<file path="src/rtl/apb_master_nslave_pkg.sv">
// Shared types for the N-slave APB master bridge.
// State encoding and slave-index width helper.
package apb_pkg;

    typedef enum logic [1:0] {
        IDLE,
        SETUP,
        ACCESS
    } state_t;

    function automatic int sel_width(input int ns);
        return (ns > 1) ? $clog2(ns) : 1;
    endfunction

endpackage

</file>
<file path="src/rtl/apb_master_nslave_if.sv">
// APB bus between the bridge and its slaves.
// Slave i owns bits [i*DW +: DW] of prdata.
interface apb_master_nslave_if #(
    parameter int AW = 8,
    parameter int DW = 8,
    parameter int NS = 2
);
    logic [NS-1:0]    psel;
    logic             penable;
    logic             pwrite;
    logic [AW-1:0]    paddr;
    logic [DW-1:0]    pwdata;
    logic [NS*DW-1:0] prdata;
    logic [NS-1:0]    pready;
    logic [NS-1:0]    pslverr;

    modport master (
        output psel, penable, pwrite, paddr, pwdata,
        input  prdata, pready, pslverr
    );

    modport slave (
        input  psel, penable, pwrite, paddr, pwdata,
        output prdata, pready, pslverr
    );
endinterface

</file>
<file path="src/rtl/apb_master_nslave_decode.sv">
// Address to one-hot slave select.
// Slave index lives in the top address bits.
module apb_addr_decode
    import apb_pkg::*;
#(
    parameter int AW = 8,
    parameter int NS = 2
) (
    input  logic [AW-1:0] addr,
    output logic [NS-1:0] sel,
    output logic          valid
);
    localparam int SW = sel_width(NS);

    logic [SW-1:0] idx;
    logic          unused_lo;

    assign idx       = addr[AW-1 -: SW];
    assign unused_lo = ^addr[AW-SW-1:0];

    always_comb begin
        sel   = '0;
        valid = 32'(idx) < 32'(NS);
        for (int i = 0; i < NS; i++) begin
            sel[i] = valid && (32'(idx) == 32'(i));
        end
    end
endmodule

</file>
<file path="src/rtl/apb_master_nslave.sv">
// APB3 master bridge towards NS slaves with wait states,
// slave error, access timeout and done/error status.
module apb_master_nslave
    import apb_pkg::*;
#(
    parameter int AW        = 8,
    parameter int DW        = 8,
    parameter int NS        = 2,
    parameter int TO_CYCLES = 16
) (
    input  logic                pclk,
    input  logic                presetn,
    input  logic                transfer,
    input  logic                read_write,
    input  logic [AW-1:0]       apb_write_paddr,
    input  logic [DW-1:0]       apb_write_data,
    input  logic [AW-1:0]       apb_read_paddr,
    output logic [DW-1:0]       apb_read_data_out,
    output logic                done,
    output logic                error,
    output logic                busy,
    apb_master_nslave_if.master bus
);
    localparam int CW = $clog2(TO_CYCLES + 1);

    state_t        state_q, state_d;
    logic [AW-1:0] addr_q, addr_d, req_addr;
    logic [DW-1:0] wdata_q, wdata_d;
    logic [DW-1:0] rdata_q, rdata_d, rd_mux;
    logic [NS-1:0] sel_q, sel_d, req_sel;
    logic [CW-1:0] cnt_q, cnt_d;
    logic          wr_q, wr_d;
    logic          done_q, done_d;
    logic          err_q, err_d;
    logic          req_ok, capture, rdy, slv_err;

    assign req_addr = read_write ? apb_read_paddr : apb_write_paddr;

    apb_addr_decode #(
        .AW(AW),
        .NS(NS)
    ) u_dec (
        .addr (req_addr),
        .sel  (req_sel),
        .valid(req_ok)
    );

    // Unselected slaves are masked out of the response
    assign rdy     = |(bus.pready & sel_q);
    assign slv_err = |(bus.pslverr & sel_q);

    always_comb begin
        rd_mux = '0;
        for (int i = 0; i < NS; i++) begin
            if (sel_q[i]) rd_mux = rd_mux | bus.prdata[i*DW +: DW];
        end
    end

    always_comb begin
        state_d = state_q;
        addr_d  = addr_q;
        wdata_d = wdata_q;
        wr_d    = wr_q;
        sel_d   = sel_q;
        cnt_d   = cnt_q;
        rdata_d = rdata_q;
        done_d  = 1'b0;
        err_d   = 1'b0;
        capture = 1'b0;
        unique case (state_q)
            IDLE: begin
                if (transfer && req_ok) begin
                    capture = 1'b1;
                    state_d = SETUP;
                end else if (transfer) begin
                    done_d = 1'b1;
                    err_d  = 1'b1;
                end
            end
            SETUP: state_d = ACCESS;
            ACCESS: begin
                if (rdy) begin
                    done_d = 1'b1;
                    err_d  = slv_err;
                    if (!wr_q && !slv_err) rdata_d = rd_mux;
                    if (transfer && req_ok) begin
                        capture = 1'b1;
                        state_d = SETUP;
                    end else begin
                        state_d = IDLE;
                    end
                end else if (cnt_q == CW'(TO_CYCLES - 1)) begin
                    done_d  = 1'b1;
                    err_d   = 1'b1;
                    state_d = IDLE;
                end else begin
                    cnt_d = cnt_q + 1'b1;
                end
            end
            default: state_d = IDLE;
        endcase
        if (capture) begin
            addr_d  = req_addr;
            wr_d    = !read_write;
            wdata_d = apb_write_data;
            sel_d   = req_sel;
            cnt_d   = '0;
        end
    end

    always_ff @(posedge pclk or negedge presetn) begin
        if (!presetn) begin
            state_q <= IDLE;
            addr_q  <= '0;
            wdata_q <= '0;
            wr_q    <= 1'b0;
            sel_q   <= '0;
            cnt_q   <= '0;
            rdata_q <= '0;
            done_q  <= 1'b0;
            err_q   <= 1'b0;
        end else begin
            state_q <= state_d;
            addr_q  <= addr_d;
            wdata_q <= wdata_d;
            wr_q    <= wr_d;
            sel_q   <= sel_d;
            cnt_q   <= cnt_d;
            rdata_q <= rdata_d;
            done_q  <= done_d;
            err_q   <= err_d;
        end
    end

    assign bus.psel          = (state_q != IDLE) ? sel_q : '0;
    assign bus.penable       = (state_q == ACCESS);
    assign bus.pwrite        = wr_q;
    assign bus.paddr         = addr_q;
    assign bus.pwdata        = wdata_q;
    assign busy              = (state_q != IDLE);
    assign done              = done_q;
    assign error             = err_q;
    assign apb_read_data_out = rdata_q;
endmodule
</file>
<file path="src/flat_wrapper.sv">
// flat-port wrapper written by rule: the top's interface ports become plain ports
module apb_master_nslave_flat import apb_pkg::*;
#(
    parameter int AW        = 8,
    parameter int DW        = 8,
    parameter int NS        = 2,
    parameter int TO_CYCLES = 16
)
  (pclk, presetn, transfer, read_write, apb_write_paddr, apb_write_data, apb_read_paddr, apb_read_data_out, done, error, busy, bus_psel, bus_penable, bus_pwrite, bus_paddr, bus_pwdata, bus_prdata, bus_pready, bus_pslverr);
  apb_master_nslave_if #(.AW(AW), .DW(DW), .NS(NS)) bus_i ();
  input  logic pclk;
  input  logic presetn;
  input  logic transfer;
  input  logic read_write;
  input  logic [AW-1:0] apb_write_paddr;
  input  logic [DW-1:0] apb_write_data;
  input  logic [AW-1:0] apb_read_paddr;
  output logic [DW-1:0] apb_read_data_out;
  output logic done;
  output logic error;
  output logic busy;
  output wire logic [$bits(bus_i.psel)-1:0] bus_psel;
  output wire logic [$bits(bus_i.penable)-1:0] bus_penable;
  output wire logic [$bits(bus_i.pwrite)-1:0] bus_pwrite;
  output wire logic [$bits(bus_i.paddr)-1:0] bus_paddr;
  output wire logic [$bits(bus_i.pwdata)-1:0] bus_pwdata;
  input wire logic [$bits(bus_i.prdata)-1:0] bus_prdata;
  input wire logic [$bits(bus_i.pready)-1:0] bus_pready;
  input wire logic [$bits(bus_i.pslverr)-1:0] bus_pslverr;
  assign bus_psel = bus_i.psel;
  assign bus_penable = bus_i.penable;
  assign bus_pwrite = bus_i.pwrite;
  assign bus_paddr = bus_i.paddr;
  assign bus_pwdata = bus_i.pwdata;
  assign bus_i.prdata = bus_prdata;
  assign bus_i.pready = bus_pready;
  assign bus_i.pslverr = bus_pslverr;
  apb_master_nslave #(.AW(AW), .DW(DW), .NS(NS), .TO_CYCLES(TO_CYCLES)) u_core (.pclk(pclk), .presetn(presetn), .transfer(transfer), .read_write(read_write), .apb_write_paddr(apb_write_paddr), .apb_write_data(apb_write_data), .apb_read_paddr(apb_read_paddr), .apb_read_data_out(apb_read_data_out), .done(done), .error(error), .busy(busy), .bus(bus_i));
endmodule
</file>
<file path="config.mk">
export PLATFORM = ihp-sg13g2
export DESIGN_NAME = apb_master_nslave_flat
export DESIGN_NICKNAME = d
export VERILOG_FILES = /design/src/rtl/apb_master_nslave_pkg.sv /design/src/rtl/apb_master_nslave_if.sv /design/src/rtl/apb_master_nslave_decode.sv /design/src/rtl/apb_master_nslave.sv /design/src/flat_wrapper.sv
export SDC_FILE = /design/constraint.sdc
export NUM_CORES = 1
export LEC_CHECK = 0
export ABC_AREA = 1
export BUFFER_PORTS_ARGS = -buffer_cell sg13g2_buf_2
export CAP_MARGIN = 20
export CORE_UTILIZATION = 40
export DETAILED_ROUTE_END_ITERATION = 12
export PLACE_DENSITY = 0.82
export SYNTH_ARGS = -nofsm -noshare
export SYNTH_HDL_FRONTEND = slang
export SYNTH_SLANG_ARGS = --single-unit
</file>
<file path="constraint.sdc">
create_clock -name pclk -period 0.8 [get_ports pclk]
set_input_delay 0.12 -clock pclk [delete_from_list [all_inputs] [get_ports pclk]]
set_output_delay 0.12 -clock pclk [all_outputs]
set_load 0.01 [all_outputs]
</file>
<file path="ihp-sg13g2_excerpts/config.mk">
# From ihp-sg13g2/config.mk (excerpt)
# The design's config.mk overrides what is set with ?=.
export DONT_USE_CELLS += \
sg13g2_lgcp_1 \
sg13g2_sighold \
sg13g2_slgcp_1 \
sg13g2_dfrbp_2
export MIN_ROUTING_LAYER    ?= Metal2
export MAX_ROUTING_LAYER    ?= Metal5
</file>
<file path="ihp-sg13g2_excerpts/tech.lef">
# From ihp-sg13g2/lef/sg13g2_tech.lef (excerpt)
LAYER Metal1
  TYPE ROUTING ;
  DIRECTION HORIZONTAL ;
  PITCH 0.42 ;
  WIDTH 0.16 ;
END Metal1
LAYER Metal2
  TYPE ROUTING ;
  DIRECTION VERTICAL ;
  PITCH 0.48 ;
  WIDTH 0.20 ;
END Metal2
LAYER Metal3
  TYPE ROUTING ;
  DIRECTION HORIZONTAL ;
  PITCH 0.42 ;
  WIDTH 0.20 ;
END Metal3
LAYER Metal4
  TYPE ROUTING ;
  DIRECTION VERTICAL ;
  PITCH 0.48 ;
  WIDTH 0.20 ;
END Metal4
LAYER Metal5
  TYPE ROUTING ;
  DIRECTION HORIZONTAL ;
  PITCH 0.42 ;
  WIDTH 0.20 ;
END Metal5
# From ihp-sg13g2/lef/sg13g2_stdcell.lef (excerpt)
SITE CoreSite
  CLASS CORE ;
  SIZE 0.48 BY 3.78 ;
END CoreSite
</file>
<file path="ihp-sg13g2_excerpts/setRC.tcl">
# From ihp-sg13g2/setRC.tcl (excerpt)
# Resistance in kohm and capacitance in pF, per um of wire. Final timing uses extracted values instead.
set_layer_rc -layer Metal2 -resistance 2.53519E-03 -capacitance 1.69121E-04
set_layer_rc -layer Metal3 -resistance 1.54329E-03 -capacitance 1.82832E-04
set_layer_rc -layer Metal4 -resistance 6.31424E-04 -capacitance 1.66454E-04
set_layer_rc -layer Metal5 -resistance 6.84051E-04 -capacitance 8.57431E-05
set_wire_rc -signal -resistance 2.07259E-03 -capacitance 1.73072E-04
set_wire_rc -clock -resistance 2.48603E-03 -capacitance 1.44812E-04
</file>
<file path="ihp-sg13g2_excerpts/cells.lib">
/* Excerpt of the cell library that the flow read, with its values unchanged. Cells: for some kinds
   of gate, the type with the most instances after synthesis of the first run. Some cells of the
   worst setup path after synthesis of the first run are included. Delay tables are given for some
   arcs of that path, cut to the rows and columns near its slews and loads. The other tables are
   samples, cut to their first index points. Other cells, attributes and tables are omitted. */
/* ihp-sg13g2/lib/sg13g2_stdcell_typ_1p20V_25C.lib */
library (sg13g2_stdcell_typ_1p20V_25C) {
  delay_model : table_lookup;
  capacitive_load_unit (1,pf);
  leakage_power_unit : "1pW";
  time_unit : "1ns";
  voltage_unit : "1V";
  nom_temperature : 25;
  nom_voltage : 1.2;
  operating_conditions (sg13g2_stdcell_typ_1p20V_25C) {
    process : 1;
    temperature : 25;
    voltage : 1.2;
  }
  lu_table_template (TIMING_DELAY_7x7ds1) {
    variable_1 : input_net_transition;
    variable_2 : total_output_net_capacitance;
  }
  power_lut_template (passive_POWER_7x1ds1) {
    variable_1 : input_transition_time;
  }
  cell (sg13g2_buf_4) {
    area : 14.5152;
    pin (X) {
      direction : "output";
      function : "A";
      max_capacitance : 1.2;
      timing () {
        related_pin : "A";
        timing_sense : positive_unate;
        timing_type : combinational;
        cell_fall (TIMING_DELAY_7x7ds1) {
          index_1 ("0.0186, 0.0966");
          index_2 ("0.001, 0.0936");
          values ( \
            "0.0624446, 0.126646", \
            "0.0998451, 0.165055" \
          );
        }
      }
    }
    pin (A) {
      direction : "input";
      capacitance : 0.00370215;
    }
  }
  cell (sg13g2_dfrbpq_1) {
    area : 48.9888;
    cell_leakage_power : 510.516;
    pin (Q) {
      direction : "output";
      function : "IQ";
      max_capacitance : 0.3;
      timing () {
        related_pin : "CLK";
        timing_sense : non_unate;
        timing_type : rising_edge;
        cell_rise (TIMING_DELAY_7x7ds1) {
          index_1 ("0.0186, 0.0966");
          index_2 ("0.001, 0.0234");
          values ( \
            "0.156312, 0.221556", \
            "0.193883, 0.259702" \
          );
        }
      }
    }
    pin (CLK) {
      direction : "input";
      capacitance : 0.00276968;
      internal_power () {
        rise_power (passive_POWER_7x1ds1) {
          index_1 ("0.0186, 0.0966");
          values ( \
            "0.0110468, 0.0106605" \
          );
        }
      }
    }
    pin (D) {
      direction : "input";
      capacitance : 0.00141962;
    }
    pin (RESET_B) {
      direction : "input";
      capacitance : 0.00508666;
    }
    ff (IQ,IQN) {
      clear : "RESET_B'";
      clocked_on : "CLK";
      next_state : "D";
    }
  }
  cell (sg13g2_inv_2) {
    area : 7.2576;
    pin (Y) {
      direction : "output";
      function : "!(A)";
      max_capacitance : 0.6;
      timing () {
        related_pin : "A";
        timing_sense : negative_unate;
        timing_type : combinational;
        cell_fall (TIMING_DELAY_7x7ds1) {
          index_1 ("0.0186, 0.0966, 0.174, 0.3294");
          index_2 ("0.001, 0.0468");
          values ( \
            "0.0173028, 0.0716669", \
            "0.0342181, 0.117249", \
            "0.0429622, 0.15119", \
            "0.0539328, 0.201876" \
          );
        }
      }
    }
    pin (A) {
      direction : "input";
      capacitance : 0.00567488;
    }
  }
  cell (sg13g2_nand2_1) {
    area : 7.2576;
    cell_leakage_power : 81.2456;
    pin (Y) {
      direction : "output";
      function : "!(A*B)";
      max_capacitance : 0.3;
    }
    pin (A) {
      direction : "input";
      capacitance : 0.00288593;
    }
    pin (B) {
      direction : "input";
      capacitance : 0.00297812;
    }
  }
  cell (sg13g2_nand2_2) {
    area : 10.8864;
    pin (Y) {
      direction : "output";
      function : "!(A*B)";
      max_capacitance : 0.6;
      timing () {
        related_pin : "A";
        timing_sense : negative_unate;
        timing_type : combinational;
        cell_fall (TIMING_DELAY_7x7ds1) {
          index_1 ("0.0186, 0.0966");
          index_2 ("0.001, 0.0468");
          values ( \
            "0.027759, 0.128487", \
            "0.0486642, 0.169885" \
          );
        }
      }
    }
    pin (A) {
      direction : "input";
      capacitance : 0.00559162;
    }
    pin (B) {
      direction : "input";
      capacitance : 0.00571313;
    }
  }
  cell (sg13g2_nor2_2) {
    area : 10.8864;
    pin (Y) {
      direction : "output";
      function : "!(A+B)";
      max_capacitance : 0.3;
      timing () {
        related_pin : "B";
        timing_sense : negative_unate;
        timing_type : combinational;
        cell_rise (TIMING_DELAY_7x7ds1) {
          index_1 ("0.0186, 0.0966");
          index_2 ("0.001, 0.0234, 0.039");
          values ( \
            "0.0310609, 0.0993172, 0.144975", \
            "0.0515849, 0.133242, 0.179925" \
          );
        }
      }
    }
    pin (A) {
      direction : "input";
      capacitance : 0.00580332;
    }
    pin (B) {
      direction : "input";
      capacitance : 0.00560432;
    }
  }
  cell (sg13g2_o21ai_1) {
    area : 9.072;
    cell_leakage_power : 126.64;
    pin (Y) {
      direction : "output";
      function : "!((A1+A2)*B1)";
      max_capacitance : 0.3;
      timing () {
        related_pin : "A1";
        timing_sense : negative_unate;
        timing_type : combinational;
        cell_rise (TIMING_DELAY_7x7ds1) {
          index_1 ("0.0186, 0.0966");
          index_2 ("0.001, 0.0234, 0.039");
          values ( \
            "0.0668415, 0.223627, 0.330984", \
            "0.0953483, 0.256032, 0.363672" \
          );
        }
      }
    }
    pin (A1) {
      direction : "input";
      capacitance : 0.00337155;
    }
    pin (A2) {
      direction : "input";
      capacitance : 0.0033406;
    }
    pin (B1) {
      direction : "input";
      capacitance : 0.00320963;
    }
  }
}
</file>
---- The excerpt's cells in the synthesized netlist of the first run ----
cells by type
  cell type         number  area of all instances (sq um)
  nand2_1           46      333.8
  o21ai_1           43      390.1
  dfrbpq_1          35      1714.6
  inv_2             2       14.5
  buf_4             1       14.5
  nand2_2           1       10.9
  nor2_2            1       10.9
  other types (14)  79      593.3
  all cells         208     3082.7

---- Slew, load and delay along the worst setup path after synthesis of the first run ----
No wires, ideal clock.
launch
  kind .................................... reg2reg
  clock arrival at the launching flip-flop .. 0.0000 ns
arc by arc
  cell type  timing arc  edge in and out  input slew (ns)  output load (pF)  arc delay (ns)  output arrival (ns)
  dfrbpq_1   CLK -> Q    rise -> rise     0.0000           0.0112            0.1769          0.1769
  inv_2      A -> Y      rise -> fall     0.0562           0.0058            0.0327          0.2096
  o21ai_1    A1 -> Y     fall -> rise     0.0218           0.0146            0.1629          0.3725
  inv_2      A -> Y      rise -> fall     0.1772           0.0112            0.0674          0.4398
  nor2_2     B -> Y      fall -> rise     0.0487           0.0087            0.0642          0.5041
  nand2_2    A -> Y      rise -> fall     0.0585           0.0206            0.0861          0.5901
  buf_4      A -> X      fall -> fall     0.0774           0.0319            0.1124          0.7025
  o21ai_1    A1 -> Y     fall -> rise     0.0405           0.0014            0.0777          0.7802
at the end point
  arrival time ............................ 0.7802 ns
  data required time ...................... 0.6736 ns
  path slack .............................. -0.1066 ns

==> results of run 1 <==
[where the power goes]
group	switching, mW	internal (mW)
combinational	1.37	1.50
clock	0.423	0.431
sequential	0.238	3.34
[layout by cell type (no fill, tap or decap), types with 2 or more instances in the layout]
cell and n:
sg13g2_nand2_1 36, sg13g2_dfrbpq_1 31, sg13g2_buf_4 10, sg13g2_a21oi_2 2, sg13g2_buf_8 9, sg13g2_dfrbpq_2 4
sg13g2_inv_2 6, sg13g2_xor2_1 2, sg13g2_nand2b_1 7, sg13g2_inv_4 2, sg13g2_nand3_1 7, sg13g2_o21ai_1 43
sg13g2_nand2_2 11, sg13g2_buf_2 95, sg13g2_nor2_2 10, sg13g2_buf_1 34, sg13g2_inv_1 34, sg13g2_buf_16 3
[area by class of cell]
class	count	area (sq um)	share of cell area
flip-flops and latches	35	1722	0.3639
repair buffers	142	1471	0.3110
multi-input cells	126	1158	0.2446
inverters	37	223.2	0.04716
clock buffers	9	130.6	0.02761
clock inverters	5	27.22	0.005752
[worst max-delay path, stage by stage, from the launching register on]
cell and delay, ns:
sg13g2_dfrbpq_1 0.19, sg13g2_inv_2 0.04, sg13g2_o21ai_1 0.10, sg13g2_buf_2 0.12
sg13g2_inv_2 0.04, sg13g2_buf_2 0.08, sg13g2_nand3_1 0.05, sg13g2_buf_4 0.12
sg13g2_nand3_1 0.10, sg13g2_nand2_1 0.05
[worst max-delay path by stage]
stage          cells past startpoint                                 endpoint  slack (ns)
6_report                           9              u_core.cnt_q[0]$_DFFE_PN0P_       -0.20
5_1_grt                            9              u_core.cnt_q[0]$_DFFE_PN0P_       -0.27
4_1_cts                            6         u_core.bus.pwdata[6]$_DFFE_PN0P_       -0.20
3_5_place_dp                       8              u_core.cnt_q[3]$_DFFE_PN0P_       -0.19
3_3_place_gp                       7         u_core.bus.pwdata[6]$_DFFE_PN0P_       -0.12
2_1_floorplan                      7  u_core.apb_read_data_out[0]$_DFFE_PN0P_        -0.1
[routing by layer]
metal	wire length, um	GRT usage	vias to the layer above
Metal2	4012	0.1680	719
Metal5	0	0	-
Metal3	3073	0.1020	51
Metal4	369	0.001229	0
Metal1	-	-	966
[state kept, by name, indices dropped and copies added (netlist names)]
register                  count
u_core.error                  1
u_core.bus.paddr              7
u_core.bus.pwdata             8
u_core.sel_q                  2
u_core.apb_read_data_out      8
u_core.state_q                2
u_core.done                   1
u_core.cnt_q                  5
u_core.bus.pwrite             1
[timing repair]
action | CTS | global route
setup buffers | 13 | 13
endpoints found under the setup margin | 38 | 40
resized for setup | 25 | 25
pin swaps | 19 | 10
[logic make-up (layout without fill, tap and decap cells)]
group | after synthesis | count (layout) | synth area share
AND/OR/NAND/NOR | 77 | 77 | 0.1966
buffers and inverters | 47 | 193 | 0.09594
AO/OA/AOI/OAI | 46 | 46 | 0.1371
flip-flops | 35 | 35 | 0.5562
XOR/XNOR | 3 | 3 | 0.01413
==> results.txt, run 1 <==
In the synthesized netlist the dominant register cell turns out to be sg13g2_dfrbpq_1. The checks that failed: setup timing. TritonCTS built the clock tree.

By count the netlist is led by 46 x sg13g2_nand2_1, 43 x sg13g2_o21ai_1, 35 x sg13g2_dfrbpq_1, 35 x sg13g2_inv_1, 10 x sg13g2_nor2_1. The core utilization of the finished layout is 0.6513. Buffers placed on the I/O ports in this run total 78. The worst hold path belongs to the class input pin to register. The achievable frequency came out at 1001 MHz. The initial utilization of the core area, before any placement, comes to 0.4243.

The number of standard cells after synthesis is 208. The setup path with the least slack is of type register to register. The final standard cell area without fillers came out at 4732 sq um. The minimum hold slack came out at 0.06845 ns. The global-route usage over all layers is 0.06568. The congestion estimate from routability-driven global placement came to 0.5582.

The worst clock skew on the final layout is 0.003917 ns. The maximum clock insertion buffer count is 2. The area fraction of the dominant cell type after synthesis came out at 0.5562. The initial antenna violation count is 0. Fill cells in the final layout number 375. Entering global routing, the biggest net connects 9 pins.

The arrival time at the worst endpoint came out at 1.10 ns. The number of iterations in the first detailed-routing pass is 4. The area of the core came out at 7265 sq um. IR analysis of the VDD net gives a maximum drop of 11.76 mV. In this run, placement finished with an instance count of 317. The biggest area contributor in the post-synthesis netlist is sg13g2_dfrbpq_1.

The critical path required time is 0.91 ns. The proportion of synthesized chip area in sequential cells came out at 0.5562. The total congestion overflow came out at 0. The pre-CTS setup slack came out at -0.1886 ns. The capture endpoint of the worst hold path is u_core.bus.pwdata[5]$_DFFE_PN0P_. After detailed routing, the number of vias per cell comes to 4.904.

The number of DRC violations after detailed routing is 0. From left edge to right edge, the die measures 122.8 um. The number of stages on the worst hold path is 3. The least setup slack across all paths after layout came out at -0.1986 ns. The routed layout has 1,736 vias. CTS saw 35 sinks. The HPWL reported at the end of detailed placement came out at 5688 um. The H-tree was split into 3 levels. The cell area that synthesis handed to floorplanning was 3083 sq um. The count of final setup violators is 38. The I/O pin count came out at 79.

The final-report hold violation count came out at 0. When the netlist entered floorplanning its net count stood at 256. Summed over all failing endpoints, the final setup total negative slack is -5.114 ns. The number of cells on the worst reg-to-reg path is 9.

The largest driver fanout on the critical path came out at 7. The count of cell types in the netlist is 21. The number of well-tap cells placed is 0. The detail route stage leaves a number of antenna-violating nets equal to 0.

The clock transition at the register clock pins on the worst setup and hold paths after CTS is 0.04 ns. The synthesized design contains 35 register bits. Headroom to the max-slew limit came out at 0.9418. The total power after layout is 7.306 mW.

The global-route wire length before repair is 11,100 um. The share of the clock period used by the worst path came out at 1.248. The run finished, with violations left. The floorplan step defined a die boundary enclosing 15,080 sq um. The worst setup path is launched from a register.

STA classifies the critical path endpoint as a register. The setup check on the worst reg-to-reg path leaves a slack of -0.20 ns. Once layout is complete, the cells apart from fillers number 354. Ranked by total cell area, the synthesized netlist is headed by sg13g2_dfrbpq_1 56%, sg13g2_o21ai_1 13%, sg13g2_nand2_1 11%, sg13g2_inv_1 6.2%, sg13g2_nor2_1 2.4%. The antenna diode count came out at 0.

The die boundary height came out at 122.8 um. The final period demand of the worst path came out at 0.9986 ns. The area growth from synthesis to layout came out at 53.50%.

The standard-cell row count came out at 22. The number of hold buffers added after CTS was 0. By instance count, the leading cell after synthesis is sg13g2_nand2_1.

The number of pins exceeding their max-slew limit in the final report came out at 0. The timing startpoint of the critical path is u_core.sel_q[1]$_DFFE_PN0P_. Of the cells placed in the final design, the portion with a size suffix greater than 1 is 0.4350. The count of warnings emitted by yosys came out at 1. Counting the buffers created by CTS gives 9. The average wire length per cell after detail routing came out at 21.06 um. The starting DRC count in detailed routing came out at 79. In the final design database the tool counted 399 nets. The tool flagged a number of max-cap violations equal to 0.

The via count of the first global-routing pass came to 1,776. Setup repair after global routing could not meet its margin everywhere. The instance area at placement is 4139 sq um. The standby leakage power came out at 194.8 nW. A synthesized cell averages 14.82 sq um.

Clock tree synthesis selected as its root buffer the cell sg13g2_buf_4. The reg-to-reg startpoint is u_core.sel_q[1]$_DFFE_PN0P_. The terminus of the critical flop-to-flop path is u_core.cnt_q[0]$_DFFE_PN0P_. In this run the most critical hold path is launched from apb_write_data[5]. For this block, the routed nets add up to 7454 um of wire. The power per unit of standard cell area is 1544 nW/um^2. The worst-margin pin slew is 0.1458 ns.

The number of max-fanout violations in the final report is 0. The clock reaches the later pin of the worst-skew pair after 0.22 ns.
Power figures use the tool's default switching activity.
==> run 2: changes to the inputs <==
Settings changed: CORE_MARGIN from default to 20, PLACE_DENSITY 0.82 to 0.79, SLEW_MARGIN from default to 20.
Clock period 0.8 ns to 1.2 ns, I/O delays scaled along.
==> results.txt, run 2 (synthesized netlist as in run 1, its figures left out) <==
The final standard cell area without fillers came out at 4050 sq um. The number of max-cap violations is 0. The via count of the first global-routing pass came out at 1,541.

Based on the critical path, the design can be clocked at up to 922.9 MHz. After floorplanning, the core was divided into 22 placement rows. The headroom to the max-slew limit is 0.9173. 0 antenna diodes ended up in the layout. The clock reaches the later pin of the worst-skew pair after 0.23 ns. The total clock buffers created by CTS is 9.

Across every metal layer, demand over resource in global routing totals 0.05826. The number of nets in the finished design came out at 361. The switching power came out at 1.148 mW.

STA classifies the critical path startpoint as a register. The die covers 16,330 sq um. The standby leakage power is 220.4 nW. The count of final setup violators is 0. The starting density of the core came out at 0.4243. The summed negative setup slack over all endpoints came out at 0 ns. Routability-driven placement finished with a final weighted congestion of 0.5824. In the layout the commonest cells are 80 x sg13g2_buf_2, 46 x sg13g2_nand2_1, 43 x sg13g2_o21ai_1. The length of routed Metal4 wiring is 40 um. In this design, the stage delay of the slowest critical-path cell is 0.21 ns.

In this run the remaining antenna-violating nets after routing total 0. The internal power contribution came out at 3.053 mW. The via density per instance came out at 4.927. The number of iterations in the first detailed-routing pass is 3. The CTS tree is done. In this run the power density over the cells is 1037 nW/um^2.

The final period demand of the worst path came out at 1.084 ns. In this run the worst path has a maximum fanout of 8. The detailed-route via count came out at 1,557. The number of hold buffers added after cts came out at 0.

The critical path required time came out at 1.30 ns. The share of total power dissipated in combinational logic is 0.301. The global-route wire length before repair is 9986 um. The switching portion of total power came out at 0.2733. The number of pins exceeding their max-slew limit in the final report is 0. The area growth from synthesis to layout is 31.37%.

Across the placement rows, the number of tap cells is 0. During I/O placement, the number of pins put on the boundary was 79. The initial antenna violation count is 0.

The area of the core came out at 7265 sq um. Port buffering added 78 buffers. The H-tree depth is 3. The final-report hold violation count is 0. Global routing finished with a remaining overflow of 0.

The total detailed-routing wirelength came out at 6712 um. The clock network fraction of design power is 0.131. The clock sink total is 35.

The run finished with clean final reports. The multi-input logic area came out at 1072 sq um. The share of the clock period used by the worst path is 0.9030. The number of instances resized during post-cts repair came out at 0.

The worst setup path is captured at a register. The least setup slack across all paths after layout came out at 0.1165 ns. The die span in x is 127.8 um. For the pin with the worst max-slew slack, the measured transition is 0.2075 ns.

Between clock sinks in the finished design, the worst skew comes to 0.007592 ns. The critical path goes through inv_2 -> o21ai_1 -> buf_1 -> a21oi_2 -> buf_2 -> buf_2 -> o21ai_1. In the routed design, unresolved DRC markers number 0. The pin count of the biggest net entering global routing came out at 9.

Detailed routing placed a total of 3034 um of wire on Metal3. The starting DRC count in detailed routing is 42. The total of fill cells in the finished design came out at 428. The share of total power dissipated in sequential elements is 0.568.

The die boundary height came out at 127.8 um. After detailed routing, the average wire length per cell comes to 21.24 um. The sequential standard cell area came out at 1715 sq um. The critical path's slowest cell is sg13g2_dfrbpq_1.

Setup repair after global routing left no endpoint under its margin. The clock transition at the register clock pins on the worst setup and hold paths after CTS is 0.04 ns. The instance area at placement came out at 3856 sq um.

In this run the worst hold path is classified as input pin to register. The kind of critical path is register to register. The minimum hold slack is 0.1261 ns.

The clock tree root driver cell is sg13g2_buf_4. Once the clock tree was built, the setup fixing pass inserted 0 buffers. The most common cell after layout, fill and taps aside is sg13g2_buf_2. The maximum VDD drop came out at 7.452 mV. Timing analysis after detailed placement gives a worst setup slack of 0.08784 ns.

The arrival time at the worst endpoint came out at 1.18 ns. In the final layout, the share of cells above drive strength 1 is 0.2975. The wire length the detailed router placed on Metal2 is 3637 um. The number of max-fanout violations in the final report is 0. The HPWL reported at the end of detailed placement is 5627 um.

The maximum clock insertion buffer count is 2.
-- run 2: cell count changes in the layout (fill, tap and decap cells not counted), sizes merged --
cell / change
buf: -38
-- run 2: routing by layer --
layer | share of wire | up-vias | global-route usage
Metal1 | - | 885 | -
Metal2 | 0.54 | 661 | 0.1457
Metal3 | 0.45 | 11 | 0.09363
Metal4 | 0.0060 | 0 | 0
Metal5 | 0 | - | 0
-- run 2: cell type report --
cell class / count / share of cell area
Clock inverter: 5 / 0.006720
Clock buffer: 9 / 0.03226
Sequential cell: 35 / 0.4234
Multi-Input combinational cell: 126 / 0.2648
Inverter: 37 / 0.05063
Timing Repair Buffer: 104 / 0.2222
-- run 2: final timing paths --
kind / startpoint / to / slack (ns) / cells after the start
worst min register to register: u_core.bus.pwdata[0]$_DFFE_PN0P_ / u_core.bus.pwdata[0]$_DFFE_PN0P_ / 0.29 / 2
worst max register to register: u_core.sel_q[1]$_DFFE_PN0P_ / u_core.bus.paddr[1]$_DFFE_PN0P_ / 0.12 / 7
max in group asynchronous: presetn / u_core.bus.pwdata[6]$_DFFE_PN0P_ / 0.75 / 2
worst max-delay path: u_core.sel_q[1]$_DFFE_PN0P_ / u_core.bus.paddr[1]$_DFFE_PN0P_ / 0.12 / 7
worst min-delay path: apb_write_data[3] / u_core.bus.pwdata[3]$_DFFE_PN0P_ / 0.13 / 3
min in group asynchronous: presetn / u_core.bus.paddr[4]$_DFFE_PN0P_ / 0.18 / 1
-- run 2: metrics by stage --
step	power [mW]	instances	util
finish	4.201	316	0.5574
global route	4.453	316	0.5574
CTS	4.215	311	0.5524
detailed placement	3.666	297	0.5307
global placement	3.624	297	0.5307
floorplan	3.047	208	-
-- run 2: worst max-delay path, delay by kind of cell, from the launching register on --
kind                   cells  cell delay [ns]
DFF                        1             0.21
buffers and inverters      4             0.40
AOI/OAI and AO/OA          3             0.34
-- run 2: power by group through the flow --
stage                     sequential (mW)  clock (mW)  combinational, mW
after floorplan                      2.44           0              0.603
after global placement               2.39           0               1.23
final                                2.39       0.551               1.26
after global routing                 2.42       0.604               1.43
after CTS                            2.39       0.565               1.26
after detailed placement             2.40           0               1.26
==> run 3: changes to the inputs <==
Settings changed: SETUP_SLACK_MARGIN from default to 0.15.
==> results.txt, run 3 (synthesized netlist as in run 1, its figures left out) <==
The portion of total power attributed to combinational logic came out at 0.330. The wire length the detailed router placed on Metal2 is 3711 um. The arrival time at the worst endpoint came out at 1.14 ns. The total power after layout came out at 4.394 mW. The average wire length per cell after detail routing is 21.39 um.

The die boundary height is 127.8 um. Summed over all layers, the routed wires come to 6867 um. The critical path required time came out at 1.28 ns. By startpoint and endpoint, the worst setup path is classified as register to register. The type of origin of the critical path is a register. The type of the worst min-delay path is input pin to register.

The clock tree root driver cell is sg13g2_buf_4. The most common cell after layout, fill and taps aside is sg13g2_buf_2. The power per unit of standard cell area is 1044 nW/um^2. The worst clock skew on the final layout came out at 0.006024 ns. Hold timing on the final database bottoms out at a slack of 0.1256 ns. The number of max-cap violations came out at 0. The number of pins exceeding their max-slew limit in the final report is 0. The core region is 7265 sq um. The final-report hold violation count came out at 0.

The worst-margin pin slew is 0.2070 ns. The area growth from synthesis to layout is 36.55%. The number of well-tap cells placed is 0. With fillers left out, the area of the finished cells amounts to 4209 sq um. The worst-skew pair later-pin latency is 0.22 ns.

The clock network fraction of design power came out at 0.125. The number of nets in the finished design is 366. The achievable frequency came out at 948.2 MHz. Setup repair after global routing could not meet its margin everywhere. The global-route wire length before repair is 10,060 um. The tree built by TritonCTS fans out to 35 sinks. The final period demand of the worst path came out at 1.055 ns. The maximum clock insertion buffer count is 2. In this run the worst setup path begins at u_core.sel_q[1]$_DFFE_PN0P_.

The initial antenna violation count was 0. The pre-CTS setup slack is 0.08784 ns. The die span in x is 127.8 um. The number of placed instances, taps included is 297. The antenna diode count is 0. The final RePlAce weighted congestion came out at 0.5824. The detailed router finished its first iteration with 50 violations. The number of nets still failing antenna checks after routing came out at 0. The count of final setup violators came out at 0. TritonCTS built the clock tree. The clock transition at the register clock pins on the worst setup and hold paths after CTS came out at 0.04 ns. The headroom to the max-slew limit is 0.9175. The global-route usage over all layers came out at 0.05870. Of the total power, registers draw 0.545. Entering global routing, the biggest net connects 9 pins. The least setup slack across all paths after layout is 0.1453 ns. In this run the worst path has a maximum fanout of 5. The number of iterations in the first detailed-routing pass is 4. The kind of end point of the critical path is a register. The I/O pin count is 79. The HPWL reported at the end of detailed placement came out at 5627 um.

The final cell count without fillers came out at 321. The flow ran to the end, and the final reports show no timing, DRC or antenna violations. The total clock buffers created by CTS is 9. The share of the clock period used by the worst path came out at 0.8789. The reg-to-reg startpoint is u_core.sel_q[1]$_DFFE_PN0P_. The routed layout has 1,582 vias.

The H-tree was split into 3 levels. The routed length on Metal3 came out at 3040 um. The switching portion of total power is 0.2699.

The standard-cell row count is 22. For this design the static power due to leakage is 215.0 nW. The floorplan die area is 16,330 sq um. The via density per instance is 4.928.

The count of buffers added on input and output ports is 78. The library cells used most frequently in the layout, excluding fill and tap cells, are 81 x sg13g2_buf_2, 46 x sg13g2_nand2_1, 43 x sg13g2_o21ai_1. The internal power contribution is 3.208 mW. Once placement finished, the instance area stood at 3856 sq um.

The initial utilization of the core area, before any placement, comes to 0.4243. In the detailed route, the total length drawn on Metal4 is 115 um. The switching power came out at 1.186 mW.

The maximum VDD drop came out at 9.583 mV. The number of max-fanout violations in the final report came out at 0. The via count of the first global-routing pass is 1,554.

The total congestion overflow came out at 0. The summed negative setup slack over all endpoints is 0 ns. The core utilization of the finished layout came out at 0.5794. The fraction of layout instances using a drive strength above 1 came out at 0.3240. In this run the most critical hold path is launched from apb_write_data[3]. The number of DRC violations after detailed routing came out at 0.
run 3: cell count changes in the layout (fill, tap and decap cells not counted), sizes merged:
cell	change
buf	+5
run 3: final cells by class:
class | count | area (sq um)
sequential | 35 | 1718
clock inverter | 5 | 27.22
multi-input combinational | 126 | 1076
fill | 413 | 3055
clock buffer | 9 | 130.6
inverter | 37 | 208.7
timing repair buffer | 109 | 1049
run 3: worst max-delay path: stages (launching register included):
cell             delay (ns)
sg13g2_dfrbpq_2        0.20
sg13g2_inv_4           0.03
sg13g2_o21ai_1         0.16
sg13g2_buf_1           0.12
sg13g2_a21oi_2         0.10
sg13g2_buf_8           0.12
sg13g2_buf_8           0.08
sg13g2_o21ai_1         0.11
run 3: metal layers:
layer   GRT usage  vias up  part of all wire
Metal1          -      894                 -
Metal3    0.09407       27              0.44
Metal5          0        -                 0
Metal2     0.1472      661              0.54
Metal4          0        0             0.017
run 3: power by group through the flow:
stage | logic (mW) | clock network [mW] | registers, mW
after floorplan | 0.603 | 0 | 2.44
after global placement | 1.23 | 0 | 2.39
after detailed placement | 1.26 | 0 | 2.40
after CTS | 1.28 | 0.565 | 2.40
after global routing | 1.61 | 0.604 | 2.43
final | 1.45 | 0.549 | 2.39
run 3: worst paths after layout:
check                      slack [ns]                          endpoint  cells past startpoint
max                              0.15     u_core.bus.pwrite$_DFFE_PN0P_                      7
max in group asynchronous        0.75  u_core.bus.pwdata[6]$_DFFE_PN0P_                      2
min reg2reg                      0.29  u_core.bus.pwdata[6]$_DFFE_PN0P_                      2
min                              0.13  u_core.bus.pwdata[3]$_DFFE_PN0P_                      3
min in group asynchronous        0.18   u_core.bus.paddr[4]$_DFFE_PN0P_                      1
max reg2reg                      0.15     u_core.bus.pwrite$_DFFE_PN0P_                      7
run 3: what timing repair did:
item | 4_1_cts | 5_1_grt
endpoints found under the hold margin | 0 | 0
setup buffers | 5 | 5
gates resized for setup | 1 | 19
pin swaps | 2 | 4
setup endpoints to repair | 22 | 29
hold buffers | 0 | 0
